### config.mk
export PLATFORM = asap7
export DESIGN_NAME = dlfloat_operand_loader
export DESIGN_NICKNAME = d
export VERILOG_FILES = /design/src/rtl/dlf_pkg.sv /design/src/rtl/dlf_pair_fifo.sv /design/src/rtl/dlfloat_operand_loader.sv
export SDC_FILE = /design/constraint.sdc
export NUM_CORES = 1
export LEC_CHECK = 0
export BUFFER_PORTS_ARGS = -buffer_cell BUFx2_ASAP7_75t_R
export CORE_MARGIN = 1
export CORE_UTILIZATION = 50
export CORNER = TC
export CTS_BUF_LIST = BUFx16f_ASAP7_75t_R
export DETAILED_ROUTE_END_ITERATION = 10
export GPL_TIMING_DRIVEN = 0
export PLACE_DENSITY_LB_ADDON = 0.05
export SLEW_MARGIN = 20
export SYNTH_ARGS = -nofsm -noshare
export SYNTH_HDL_FRONTEND = slang
export SYNTH_SLANG_ARGS = --single-unit
### constraint.sdc
# times in ps, capacitances in fF
create_clock -name clk -period 540 [get_ports clk]
set_input_delay 27 -clock clk [delete_from_list [all_inputs] [get_ports clk]]
set_output_delay 27 -clock clk [all_outputs]
set_load 3 [all_outputs]
### src/rtl/dlf_pkg.sv
`default_nettype none
// ============================================================================
//  Module   : dlf_pkg
//  Purpose  : Shared DLFloat16 constants, operand-pair type, loader FSM
//             state encoding and the operand sanitize helper.
//  Revision : 1.0  initial release
// ============================================================================
package dlf_pkg;

  localparam int DLF_W     = 16;
  localparam int DLF_EXP_W = 6;
  localparam int DLF_MAN_W = 9;
  localparam int DLF_BIAS  = 31;

  localparam logic [DLF_W-1:0] DLF_NAN = 16'hFFFF;

  typedef struct packed {
    logic [DLF_W-1:0] a;
    logic [DLF_W-1:0] b;
    logic             last;
  } dlf_pair_t;

  typedef enum logic [1:0] {
    ST_A_HI = 2'd0,
    ST_A_LO = 2'd1,
    ST_B_HI = 2'd2,
    ST_B_LO = 2'd3
  } dlf_ld_state_t;

  // Flush denormals to +0 and collapse every non-canonical all-ones-exponent
  // encoding onto the single NaN pattern the MAC understands.
  function automatic logic [DLF_W-1:0] dlf_sanitize(input logic [DLF_W-1:0] op);
    logic [DLF_EXP_W-1:0] w_exp;
    logic [DLF_MAN_W-1:0] w_man;
    logic [DLF_W-1:0]     w_res;
    w_exp = op[DLF_W-2 -: DLF_EXP_W];
    w_man = op[DLF_MAN_W-1:0];
    w_res = op;
    if (op == DLF_NAN) begin
      w_res = op;
    end else if ((w_exp == '0) && (w_man != '0)) begin
      w_res = '0;
    end else if ((w_exp == '1) && (w_man != '1)) begin
      w_res = DLF_NAN;
    end
    return w_res;
  endfunction

endpackage
`default_nettype wire

### src/rtl/dlf_pair_fifo.sv
`default_nettype none
// ============================================================================
//  Module   : dlf_pair_fifo
//  Purpose  : Synchronous FIFO of DLFloat16 operand pairs with occupancy
//             level; the head entry is presented combinationally.
//  Revision : 1.0  initial release
// ============================================================================
module dlf_pair_fifo
  import dlf_pkg::*;
#(
  parameter int DEPTH = 4
) (
  input  logic                     clk,
  input  logic                     rst_n,
  input  logic                     push,
  input  dlf_pair_t                push_data,
  input  logic                     pop,
  output dlf_pair_t                head,
  output logic                     full,
  output logic                     empty,
  output logic [$clog2(DEPTH):0]   level
);

  localparam int                 c_PTR_W      = $clog2(DEPTH);
  localparam logic [c_PTR_W:0]   c_FULL_LEVEL = (c_PTR_W+1)'(DEPTH);

  dlf_pair_t            r_mem [DEPTH];
  logic [c_PTR_W-1:0]   r_wr_ptr;
  logic [c_PTR_W-1:0]   r_rd_ptr;
  logic [c_PTR_W:0]     r_level;
  logic                 w_push_en;
  logic                 w_pop_en;

  assign full      = (r_level == c_FULL_LEVEL);
  assign empty     = (r_level == '0);
  assign level     = r_level;
  assign head      = r_mem[r_rd_ptr];
  assign w_push_en = push && !full;
  assign w_pop_en  = pop && !empty;

  // Storage and pointers; memory is cleared so the head reads zero after reset.
  always_ff @(posedge clk or negedge rst_n) begin
    if (!rst_n) begin
      for (int i = 0; i < DEPTH; i++) begin
        r_mem[i] <= '0;
      end
      r_wr_ptr <= '0;
      r_rd_ptr <= '0;
      r_level  <= '0;
    end else begin
      if (w_push_en) begin
        r_mem[r_wr_ptr] <= push_data;
        r_wr_ptr        <= r_wr_ptr + 1'b1;
      end
      if (w_pop_en) begin
        r_rd_ptr <= r_rd_ptr + 1'b1;
      end
      if (w_push_en && !w_pop_en) begin
        r_level <= r_level + 1'b1;
      end else if (w_pop_en && !w_push_en) begin
        r_level <= r_level - 1'b1;
      end
    end
  end

endmodule
`default_nettype wire

### src/rtl/dlfloat_operand_loader.sv
`default_nettype none
// ============================================================================
//  Module   : dlfloat_operand_loader
//  Purpose  : Assembles byte-serial operands (A_HI, A_LO, B_HI, B_LO) into
//             DLFloat16 operand pairs and queues them for the MAC.
//  Options  : DLF_LOADER_SANITIZE_EN - rewrite denormal / non-canonical NaN
//             operands on push.
//  Revision : 1.0  initial release
// ============================================================================
module dlfloat_operand_loader
  import dlf_pkg::*;
#(
  parameter int DEPTH = 4
) (
  input  logic                     clk,
  input  logic                     rst_n,
  input  logic [7:0]               in_data,
  input  logic                     in_valid,
  input  logic                     in_last,
  output logic                     in_ready,
  output logic [DLF_W-1:0]         out_a,
  output logic [DLF_W-1:0]         out_b,
  output logic                     out_last,
  output logic                     out_valid,
  input  logic                     out_ready,
  output logic [$clog2(DEPTH):0]   level,
  output logic                     err_frame
);

  dlf_ld_state_t    r_state;
  logic [DLF_W-1:0] r_a_q;
  logic [7:0]       r_b_hi;
  logic             r_err_frame;

  logic             w_full;
  logic             w_empty;
  logic             w_accept;
  logic             w_frame_err;
  logic             w_push;
  logic [DLF_W-1:0] w_b_full;
  dlf_pair_t        w_push_pair;
  dlf_pair_t        w_head;

  // Only the closing byte can stall: it is the one that needs a FIFO slot.
  assign in_ready    = (r_state != ST_B_LO) || !w_full;
  assign w_accept    = in_valid && in_ready;
  assign w_frame_err = w_accept && in_last && (r_state != ST_B_LO);
  assign w_push      = w_accept && (r_state == ST_B_LO);
  assign w_b_full    = {r_b_hi, in_data};

`ifdef DLF_LOADER_SANITIZE_EN
  assign w_push_pair.a    = dlf_sanitize(r_a_q);
  assign w_push_pair.b    = dlf_sanitize(w_b_full);
`else
  assign w_push_pair.a    = r_a_q;
  assign w_push_pair.b    = w_b_full;
`endif
  assign w_push_pair.last = in_last;

  // Assembly FSM: one state per accepted byte; a misplaced last tag aborts the pair.
  always_ff @(posedge clk or negedge rst_n) begin
    if (!rst_n) begin
      r_state     <= ST_A_HI;
      r_a_q       <= '0;
      r_b_hi      <= '0;
      r_err_frame <= 1'b0;
    end else if (w_accept) begin
      if (w_frame_err) begin
        r_state     <= ST_A_HI;
        r_err_frame <= 1'b1;
      end else begin
        case (r_state)
          ST_A_HI: begin
            r_a_q[15:8] <= in_data;
            r_state     <= ST_A_LO;
          end
          ST_A_LO: begin
            r_a_q[7:0]  <= in_data;
            r_state     <= ST_B_HI;
          end
          ST_B_HI: begin
            r_b_hi      <= in_data;
            r_state     <= ST_B_LO;
          end
          default: begin
            r_state     <= ST_A_HI;
          end
        endcase
      end
    end
  end

  dlf_pair_fifo #(
    .DEPTH (DEPTH)
  ) u_fifo (
    .clk       (clk),
    .rst_n     (rst_n),
    .push      (w_push),
    .push_data (w_push_pair),
    .pop       (out_ready),
    .head      (w_head),
    .full      (w_full),
    .empty     (w_empty),
    .level     (level)
  );

  assign out_valid = !w_empty;
  assign out_a     = w_head.a;
  assign out_b     = w_head.b;
  assign out_last  = w_head.last;
  assign err_frame = r_err_frame;

endmodule
`default_nettype wire

==> results of run 1 <==
## worst paths after layout
kind	endpoint	cells after the start
max	out_b[0]	6
min	u_fifo.r_mem[41]$_DFFE_PN0P_	2
max reg2reg	u_fifo.r_mem[112]$_DFFE_PN0P_	6
min reg2reg	err_frame$_DFFE_PN0P_	1
max in group asynchronous	u_fifo.r_mem[77]$_DFFE_PN0P_	5
min in group asynchronous	u_fifo.r_mem[106]$_DFFE_PN0P_	4
## per-stage QoR
stage	setup WS [ps]	instance area, sq um	std cells	utilization (%)	power (W)
after floorplan	279	133	1035	-	0.00148
after global placement	202	140	1202	56.6	0.00170
after detailed placement	252	141	1204	57.0	0.00171
after CTS	179	148	1241	59.8	0.00210
after global routing	174	148	1241	59.8	0.00216
final	181	148	1241	59.8	0.00210
## per-layer routing
metal	routed length, um	part of all wire [%]	up-vias
M4	438	13	47
M1	-	-	3266
M3	1610	49	749
M5	43	1.3	0
M7	0	0	-
M6	0	0	0
M2	1160	36	5414
## power by group through the flow
stage	clock network, W	logic [W]	registers [W]
2_1_floorplan	0	0.000768	0.000716
3_3_place_gp	0	0.000972	0.000731
3_5_place_dp	0	0.000979	0.000732
4_1_cts	0.000390	0.000982	0.000725
5_1_grt	0.000401	0.00102	0.000735
6_report	0.000389	0.000984	0.000725
## critical path: stages (launching register included)
cell	delay, ps
DFFASRHQNx1	54
BUFx2	32
BUFx2	39
BUFx2	44
OA211x2	43
AO21x1	26
BUFx2	26
## flip-flops by register name (all words and copies together) (netlist names)
| signal | count |
|---|---|
| u_fifo.r_mem | 132 |
| r_a_q | 16 |
| r_b_hi | 8 |
| u_fifo.level | 3 |
| r_state | 2 |
| u_fifo.r_rd_ptr | 2 |
| u_fifo.r_wr_ptr | 2 |
| err_frame | 1 |
## synthesized netlist by cell type, drive strengths merged, types with 2 or more instances
master | n | area share (%)
BUF | 75 | 5.3
OAI21 | 2 | 0.19
DFFASRHQN | 166 | 50
NOR2 | 44 | 3.1
INV | 110 | 3.8
OR4 | 35 | 2.8
AND2 | 13 | 0.95
NAND3 | 2 | 0.25
NAND2 | 45 | 3.3
AOI21 | 59 | 5.5
AND4 | 35 | 2.8
OA211 | 36 | 3.3
AND3 | 35 | 2.5
AO21 | 134 | 9.4
OR3 | 3 | 0.22
OA21 | 67 | 5.4
XNOR2 | 6 | 0.79
## area by class of cell
cell class	count	share of cell area (%)
Clock inverter	15	0.768
Multi-Input combinational cell	518	34.7
Sequential cell	166	42.5
Buffer	75	4.53
Timing Repair Buffer	58	3.40
Inverter	110	3.26
Clock buffer	17	3.68
Tap cell	116	2.28
Tie cell	166	4.90
## cells by family after synthesis
kind of cell           after synthesis  share of synthesized area [%]
AO/OA/AOI/OAI                      299                           24.0
XOR/XNOR                             6                          0.787
buffers and inverters              185                           9.16
flip-flops                         166                           50.0
other                                1                         0.0347
AND/OR/NAND/NOR                    213                           16.1
==> summary.txt, run 1 <==
Worst-Skew Late Latency - 65 ps
Primary FF master, synth - DFFASRHQNx1
CP required - 513 ps
IO Count - 52
ANT nets after route - 0
Worst Skew - 11.3 ps
GRT Util Overall - 12.3%
Std cell rows - 58
Leak Pwr - 103 nW
Power Dens Cells - 14200 nW/um^2
Routed WL - 3250 um
Global-route wire length before repair - 4790 um
Max Cap Viol - 0
Crit-path max FO - 10
Yosys warns - 1
Core area - 248 sq um
Slew Limit Fails - 0
RR Startpoint - r_state[1]$_DFFE_PN0P_
CP endpoint kind - primary output
Worst EP arrival - 332 ps
Final Hold Viols - 0
Relative slew slack - 33.6%
Vias in the first global route - 8178
Minimum clock period - 359 ps
Vias per cell - 7.64
Drt drc - 0
Worst Setup SP - u_fifo.r_rd_ptr[0]$_DFFE_PN0P_
GRT M2 Usage - 30.6%
FF/Latch Area - 62.9 sq um
M3 Usage GRT - 24.8%
Routed wire per std cell - 2.62 um
Die H - 17.9 um
Die X - 17.9 um
RSZ-0062 raised after global routing - false
Total CTS buffers - 17
Worst hold margin - 4.68 ps
Vias - 9476
Clock slew at reported path FFs - 14 ps
R2R setup slack - 245 ps
Comb pwr share - 46.9%
Num Clock Sinks - 166
Dpl hpwl - 2200 um
Synthesized area - 126 sq um
Synth Area per Inst - 0.145 sq um
Final TNS setup - 0 ps
Max Freq - 2.79 GHz
Global route overflow - 0
Synth Instances - 870
Most frequent cells in the layout - DFFASRHQNx1 (166), TIEHIx1 (166), AO21x1 (128), INVx1 (109), BUFx2 (109)
Status - complete, no violations
Setup Buffers After CTS - 0
Net Sw Power - 0.000814 W
Global route hottest layer - M2
CTS resizes - 0
Hold Buf Count CTS - 5
Fill count - 1435
Ant. Diodes - 0
I/O Buffers - 51
Root Driver - BUFx16f
DRT Pass-1 Iters - 5
Synthesized flop and latch total - 166
Share of layout cells above drive strength 1 - 26.7%
Reg power frac - 34.6%
Area growth syn-to-layout - 17.6%
Htree depth - 4
Final setup violation count - 0
1st-iter DRT viols - 197
Tcrit/Tclk final - 66.4%
Worst Hold Class - input pin to flop
M4 Use GR - 2.93%
Worst hold start - in_data[7]
CTS Buffer Depth - 2
Ys async rst share - 100%
Int Pwr - 0.00128 W
Multi-input gate area - 51.4 sq um
Initial core utilization - 50.8%
Die area - 319 sq um
GP Congestion - 0.572
CP startpoint kind - flop
Worst slew pin tran - 212 ps
Final #Nets - 1125
CTS tree - done
Sw Ratio - 38.8%
Power share of the clock group - 18.5%
Largest net degree at the start of global routing - 65
Seq/Total Area, Yosys - 50.0%
Critical setup path kind - flop to primary output
Cell variety after synth - 32
Max IR drop VDD - 0.00478 V
No activity file was read; power rests on OpenSTA's default activity.
==> run 2, diff against run 1 <==
Clock period 540 ps to 360 ps, I/O delays scaled along.
==> run 2 against run 1 <==
- first-iteration DRC count is 21% higher
- clock skew is 0.83 ps lower
- die area stayed put
- sequential power is 50% higher
- routed wire length is 0.22% higher
- sequential share of layout area is 0.15 points lower
- cell area is 0.34% higher
- critical endpoint unchanged
==> summary.txt, run 2 (synthesized netlist as in run 1, its figures left out) <==
I/O Buffers - 51
Setup Buffers After CTS - 0
Regs by FF count - u_fifo.r_mem (132), r_a_q (16), r_b_hi (8)
Worst EP arrival - 333 ps
CP endpoint kind - primary output
Routed wire per std cell - 2.61 um
Worst Hold Class - input pin to flop
Most frequent cells in the layout - DFFASRHQNx1 (166), TIEHIx1 (166), AO21x1 (128), BUFx2 (116), INVx1 (109)
Global route overflow - 0
Power Dens Cells - 21200 nW/um^2
Total CTS buffers - 17
Biggest register - u_fifo.r_mem
Drt drc - 0
Worst Reg2Reg Path Length in Cells - 6
FF/Latch Area - 62.9 sq um
Max IR drop VDD - 0.00717 V
Die X - 17.9 um
Dpl hpwl - 2200 um
Worst hold margin - 2.22 ps
Die H - 17.9 um
RSZ-0062 raised after global routing - false
IO Count - 52
Critical setup path kind - flop to primary output
Crit-path max FO - 10
ANT nets after route - 0
Minimum clock period - 351 ps
Num Clock Sinks - 166
Std cell rows - 58
Vias per cell - 7.59
Initial core utilization - 50.8%
CTS resizes - 0
GRT Util Overall - 12.3%
GP Congestion - 0.572
Worst-Skew Late Latency - 64 ps
Die area - 319 sq um
Pwr Total - 0.00315 W
Relative slew slack - 34.3%
Share of layout cells above drive strength 1 - 27.1%
Largest net degree at the start of global routing - 65
Vias - 9475
Fill count - 1429
R2R setup slack - 66 ps
Ant. Diodes - 0
Largest register FFs - 132
Final setup violation count - 0
Final Hold Viols - 0
Root Driver - BUFx16f
Multi-input gate area - 51.4 sq um
Clock slew at reported path FFs - 15 ps
Vias in the first global route - 8214
Max Freq - 2.85 GHz
Final #Nets - 1132
Worst slew pin tran - 210 ps
DRT Pass-1 Iters - 5
CTS tree - done
CP required - 342 ps
CP startpoint kind - flop
Final TNS setup - 0 ps
Area growth syn-to-layout - 18.1%
1st-iter DRT viols - 238
CTS Buffer Depth - 2
Core area - 248 sq um
Worst Skew - 10.5 ps
WHS Path Cells - 2
Status - complete, no violations
Final core area utilization - 60.0%
Tcrit/Tclk final - 97.4%
Leak Pwr - 103 nW
Global-route wire length before repair - 4800 um
Max Cap Viol - 0
Routed WL - 3260 um
Slew Limit Fails - 0
Htree depth - 4
-- run 2: layout make-up --
class	count	share of cell area (%)
Buffer	75	4.51
Timing Repair Buffer	65	3.73
Clock buffer	17	3.67
Tap cell	116	2.28
Tie cell	166	4.88
Clock inverter	15	0.765
Inverter	110	3.25
Multi-Input combinational cell	518	34.6
Sequential cell	166	42.3
-- run 2: power by group --
group | internal (W) | switching [W] | leakage [nW]
clock network | 0.000338 | 0.000245 | 9.92
logic | 0.000673 | 0.000804 | 63.1
registers | 0.000916 | 0.000172 | 30.2
total | 0.00193 | 0.00122 | 103
-- run 2: timing repair --
item | CTS | global route
hold endpoints to repair | 68 | 0
hold buffers | 12 | 0
endpoints found under the setup margin | 0 | 0
-- run 2: metal layers --
layer	GRT usage (%)	routed length [um]
M2	30.6	1180
M3	24.9	1620
M4	2.98	412
M5	1.93	47
M6	0	2
M7	0	0
-- run 2: worst max-delay path, cell delays in order (launching register included) --
cell	delay, ps
DFFASRHQNx1	55
BUFx2	32
BUFx2	39
BUFx2	44
OA211x2	43
AO21x1	26
BUFx2	26
-- run 2: worst paths after layout --
path / end / from
max: out_b[0] / u_fifo.r_rd_ptr[0]$_DFFE_PN0P_
min: r_a_q[11]$_DFFE_PN0P_ / in_data[3]
max reg2reg: u_fifo.r_mem[109]$_DFFE_PN0P_ / r_state[1]$_DFFE_PN0P_
min reg2reg: err_frame$_DFFE_PN0P_ / err_frame$_DFFE_PN0P_
max in group asynchronous: u_fifo.r_mem[77]$_DFFE_PN0P_ / rst_n
min in group asynchronous: u_fifo.r_mem[106]$_DFFE_PN0P_ / rst_n
-- run 2: metrics by stage --
step	setup slack, ps	area (sq um)	instances
detailed placement	75.5	141	1204
global route	3.34	149	1248
floorplan	99.2	133	1035
finish	9.23	149	1248
CTS	8.02	149	1248
global placement	31.5	140	1202
==> run 3, diff against run 2 <==
Settings changed: CORE_UTILIZATION 50 to 57.
==> run 3 against run 2 <==
- clock skew is 4.1 ps lower
- first-iteration DRC count up 21%
- register-to-register slack better by 5 ps
- combinational power is essentially flat
- via count is 0.77% higher
- routed wire length is 3.1% lower
- final cell count fell by 0.40%
- maximum frequency is 0.55% higher
- cell area grew 0.70%
- sequential share of layout area down 0.29 points
- total power up 0.30%
- worst hold slack better by 3.2 ps
==> summary.txt, run 3 (synthesized netlist as in run 1, its figures left out) <==
Status - complete, no violations
GP Congestion - 0.581
CP startpoint kind - flop
Routed WL - 3160 um
Ant. Diodes - 0
Max stage delay on crit path - 54 ps
Share of layout cells above drive strength 1 - 27.3%
Worst Reg2Reg Path Length in Cells - 6
CP Depth - 6
Largest net degree at the start of global routing - 69
Crit-path max FO - 10
CTS resizes - 0
Crit path buffers/inverters - 4
RSZ-0062 raised after global routing - false
Largest register FFs - 132
CTS tree - done
Top cell by count, worst path - BUFx2
Biggest register - u_fifo.r_mem
Tcrit/Tclk final - 96.9%
Final Non-Filler Cells - 1243
Clock slew at reported path FFs - 14 ps
FF/Latch Area - 62.9 sq um
M3 wire length - 1570 um
Final WS setup - 11.2 ps
Worst Hold Class - input pin to async pin
Htree depth - 4
Vias - 9548
ANT nets after route - 0
Global route overflow - 0
Die area - 284 sq um
Initial core utilization - 58.4%
Final #Nets - 1135
Core area - 216 sq um
I/O Buffers - 51
Routed length on M4 - 505 um
Regs by FF count - u_fifo.r_mem (132), r_a_q (16), r_b_hi (8)
CTS Buffer Depth - 2
Worst hold margin - 5.38 ps
Vias per cell - 7.68
DRT Pass-1 Iters - 4
Top delay family on crit path - buffers and inverters
CP endpoint kind - primary output
1st-iter DRT viols - 288
Leak Pwr - 105 nW
Final TNS setup - 0 ps
Final setup violation count - 0
Total CTS buffers - 17
CP required - 342 ps
DRT M2 WL - 1040 um
Max Cap Viol - 0
Critical setup path kind - flop to primary output
Drt drc - 0
Worst EP arrival - 331 ps
Final Hold Viols - 0
Cell Count Post-Placement - 1196
Crit-path cells - BUFx2 > BUFx2 > BUFx2 > OA211x2 > AO21x1 > BUFx2
GRT Util Overall - 13.6%
Max Freq - 2.87 GHz
Placement Setup Slack - 76.8 ps
Routed wire per std cell - 2.54 um
Worst-Skew Late Latency - 61 ps
Std cell rows - 54
Slew Limit Fails - 0
Worst slew pin tran - 118 ps
Num Clock Sinks - 166
Root Driver - BUFx16f
Max IR drop VDD - 0.00700 V
Relative slew slack - 63.2%
Worst path slowest cell - DFFASRHQNx1
Most frequent cells in the layout - DFFASRHQNx1 (166), TIEHIx1 (166), AO21x1 (128), BUFx2 (117), INVx1 (109)
IO Count - 52
Minimum clock period - 349 ps
Highest metal layer used by the detailed router - M5
Die H - 16.9 um
Global-route wire length before repair - 4720 um
Die X - 16.9 um
Worst Skew - 6.34 ps
Fill count - 1209
Multi-input gate area - 51.4 sq um
Area growth syn-to-layout - 18.9%
Dpl hpwl - 2130 um
Power Dens Cells - 21100 nW/um^2
Vias in the first global route - 8368
## run 3: cell types whose count changed in the layout (fill, tap and decap cells not counted), sizes merged
cell | before | now
BUF | 157 | 160
CKINVDC | 0 | 2
INV | 125 | 123
## run 3: routing by layer
metal  track usage (%)  vias to the layer above
M1                   -                     3286
M2                33.1                     5346
M3                27.2                      865
M4                3.85                       51
M5                2.42                        0
M6                   0                        0
M7                   0                        -
## run 3: area by class of cell
cell class	instances	area share, %
timing repair buffer	68	4.18
inverter	110	3.22
tie	166	4.85
buffer	75	4.48
sequential	166	42.0
tap	108	2.10
clock buffer	17	3.64
multi-input combinational	518	34.3
clock inverter	15	1.13
## run 3: repair_timing
action                                  CTS  global route
endpoints found under the setup margin    0             0
hold endpoints to repair                 80             0
setup buffers                             0             0
hold buffers                             13             0
## run 3: worst paths after layout
check                                               start                             to  slack [ps]
setup / recovery           u_fifo.r_rd_ptr[0]$_DFFE_PN0P_                       out_a[0]          11
max in group asynchronous                           rst_n   u_fifo.r_mem[53]$_DFFE_PN0P_         254
min in group clk                                out_ready    u_fifo.level[2]$_DFFE_PN0P_           8
setup reg to reg                   r_state[1]$_DFFE_PN0P_  u_fifo.r_mem[113]$_DFFE_PN0P_          70
hold reg to reg                     err_frame$_DFFE_PN0P_          err_frame$_DFFE_PN0P_          56
hold / removal                                      rst_n   u_fifo.r_mem[97]$_DFFE_PN0P_           5
## run 3: tightest hold or removal path: stages
cell and delay, ps:
BUFx2 13, BUFx2 17, BUFx6f 16, BUFx24 27
## run 3: power breakdown
part           internal, W  total [W]  switching [W]
clock             0.000341   0.000593       0.000252
combinational     0.000675    0.00147       0.000800
sequential        0.000916    0.00109       0.000174
## run 3: through the flow
stage	util (%)	area, sq um	power (W)
2_1_floorplan	-	133	0.00223
3_3_place_gp	64.9	140	0.00254
3_5_place_dp	65.3	141	0.00255
4_1_cts	69.1	149	0.00314
5_1_grt	69.4	150	0.00324
6_report	69.4	150	0.00316
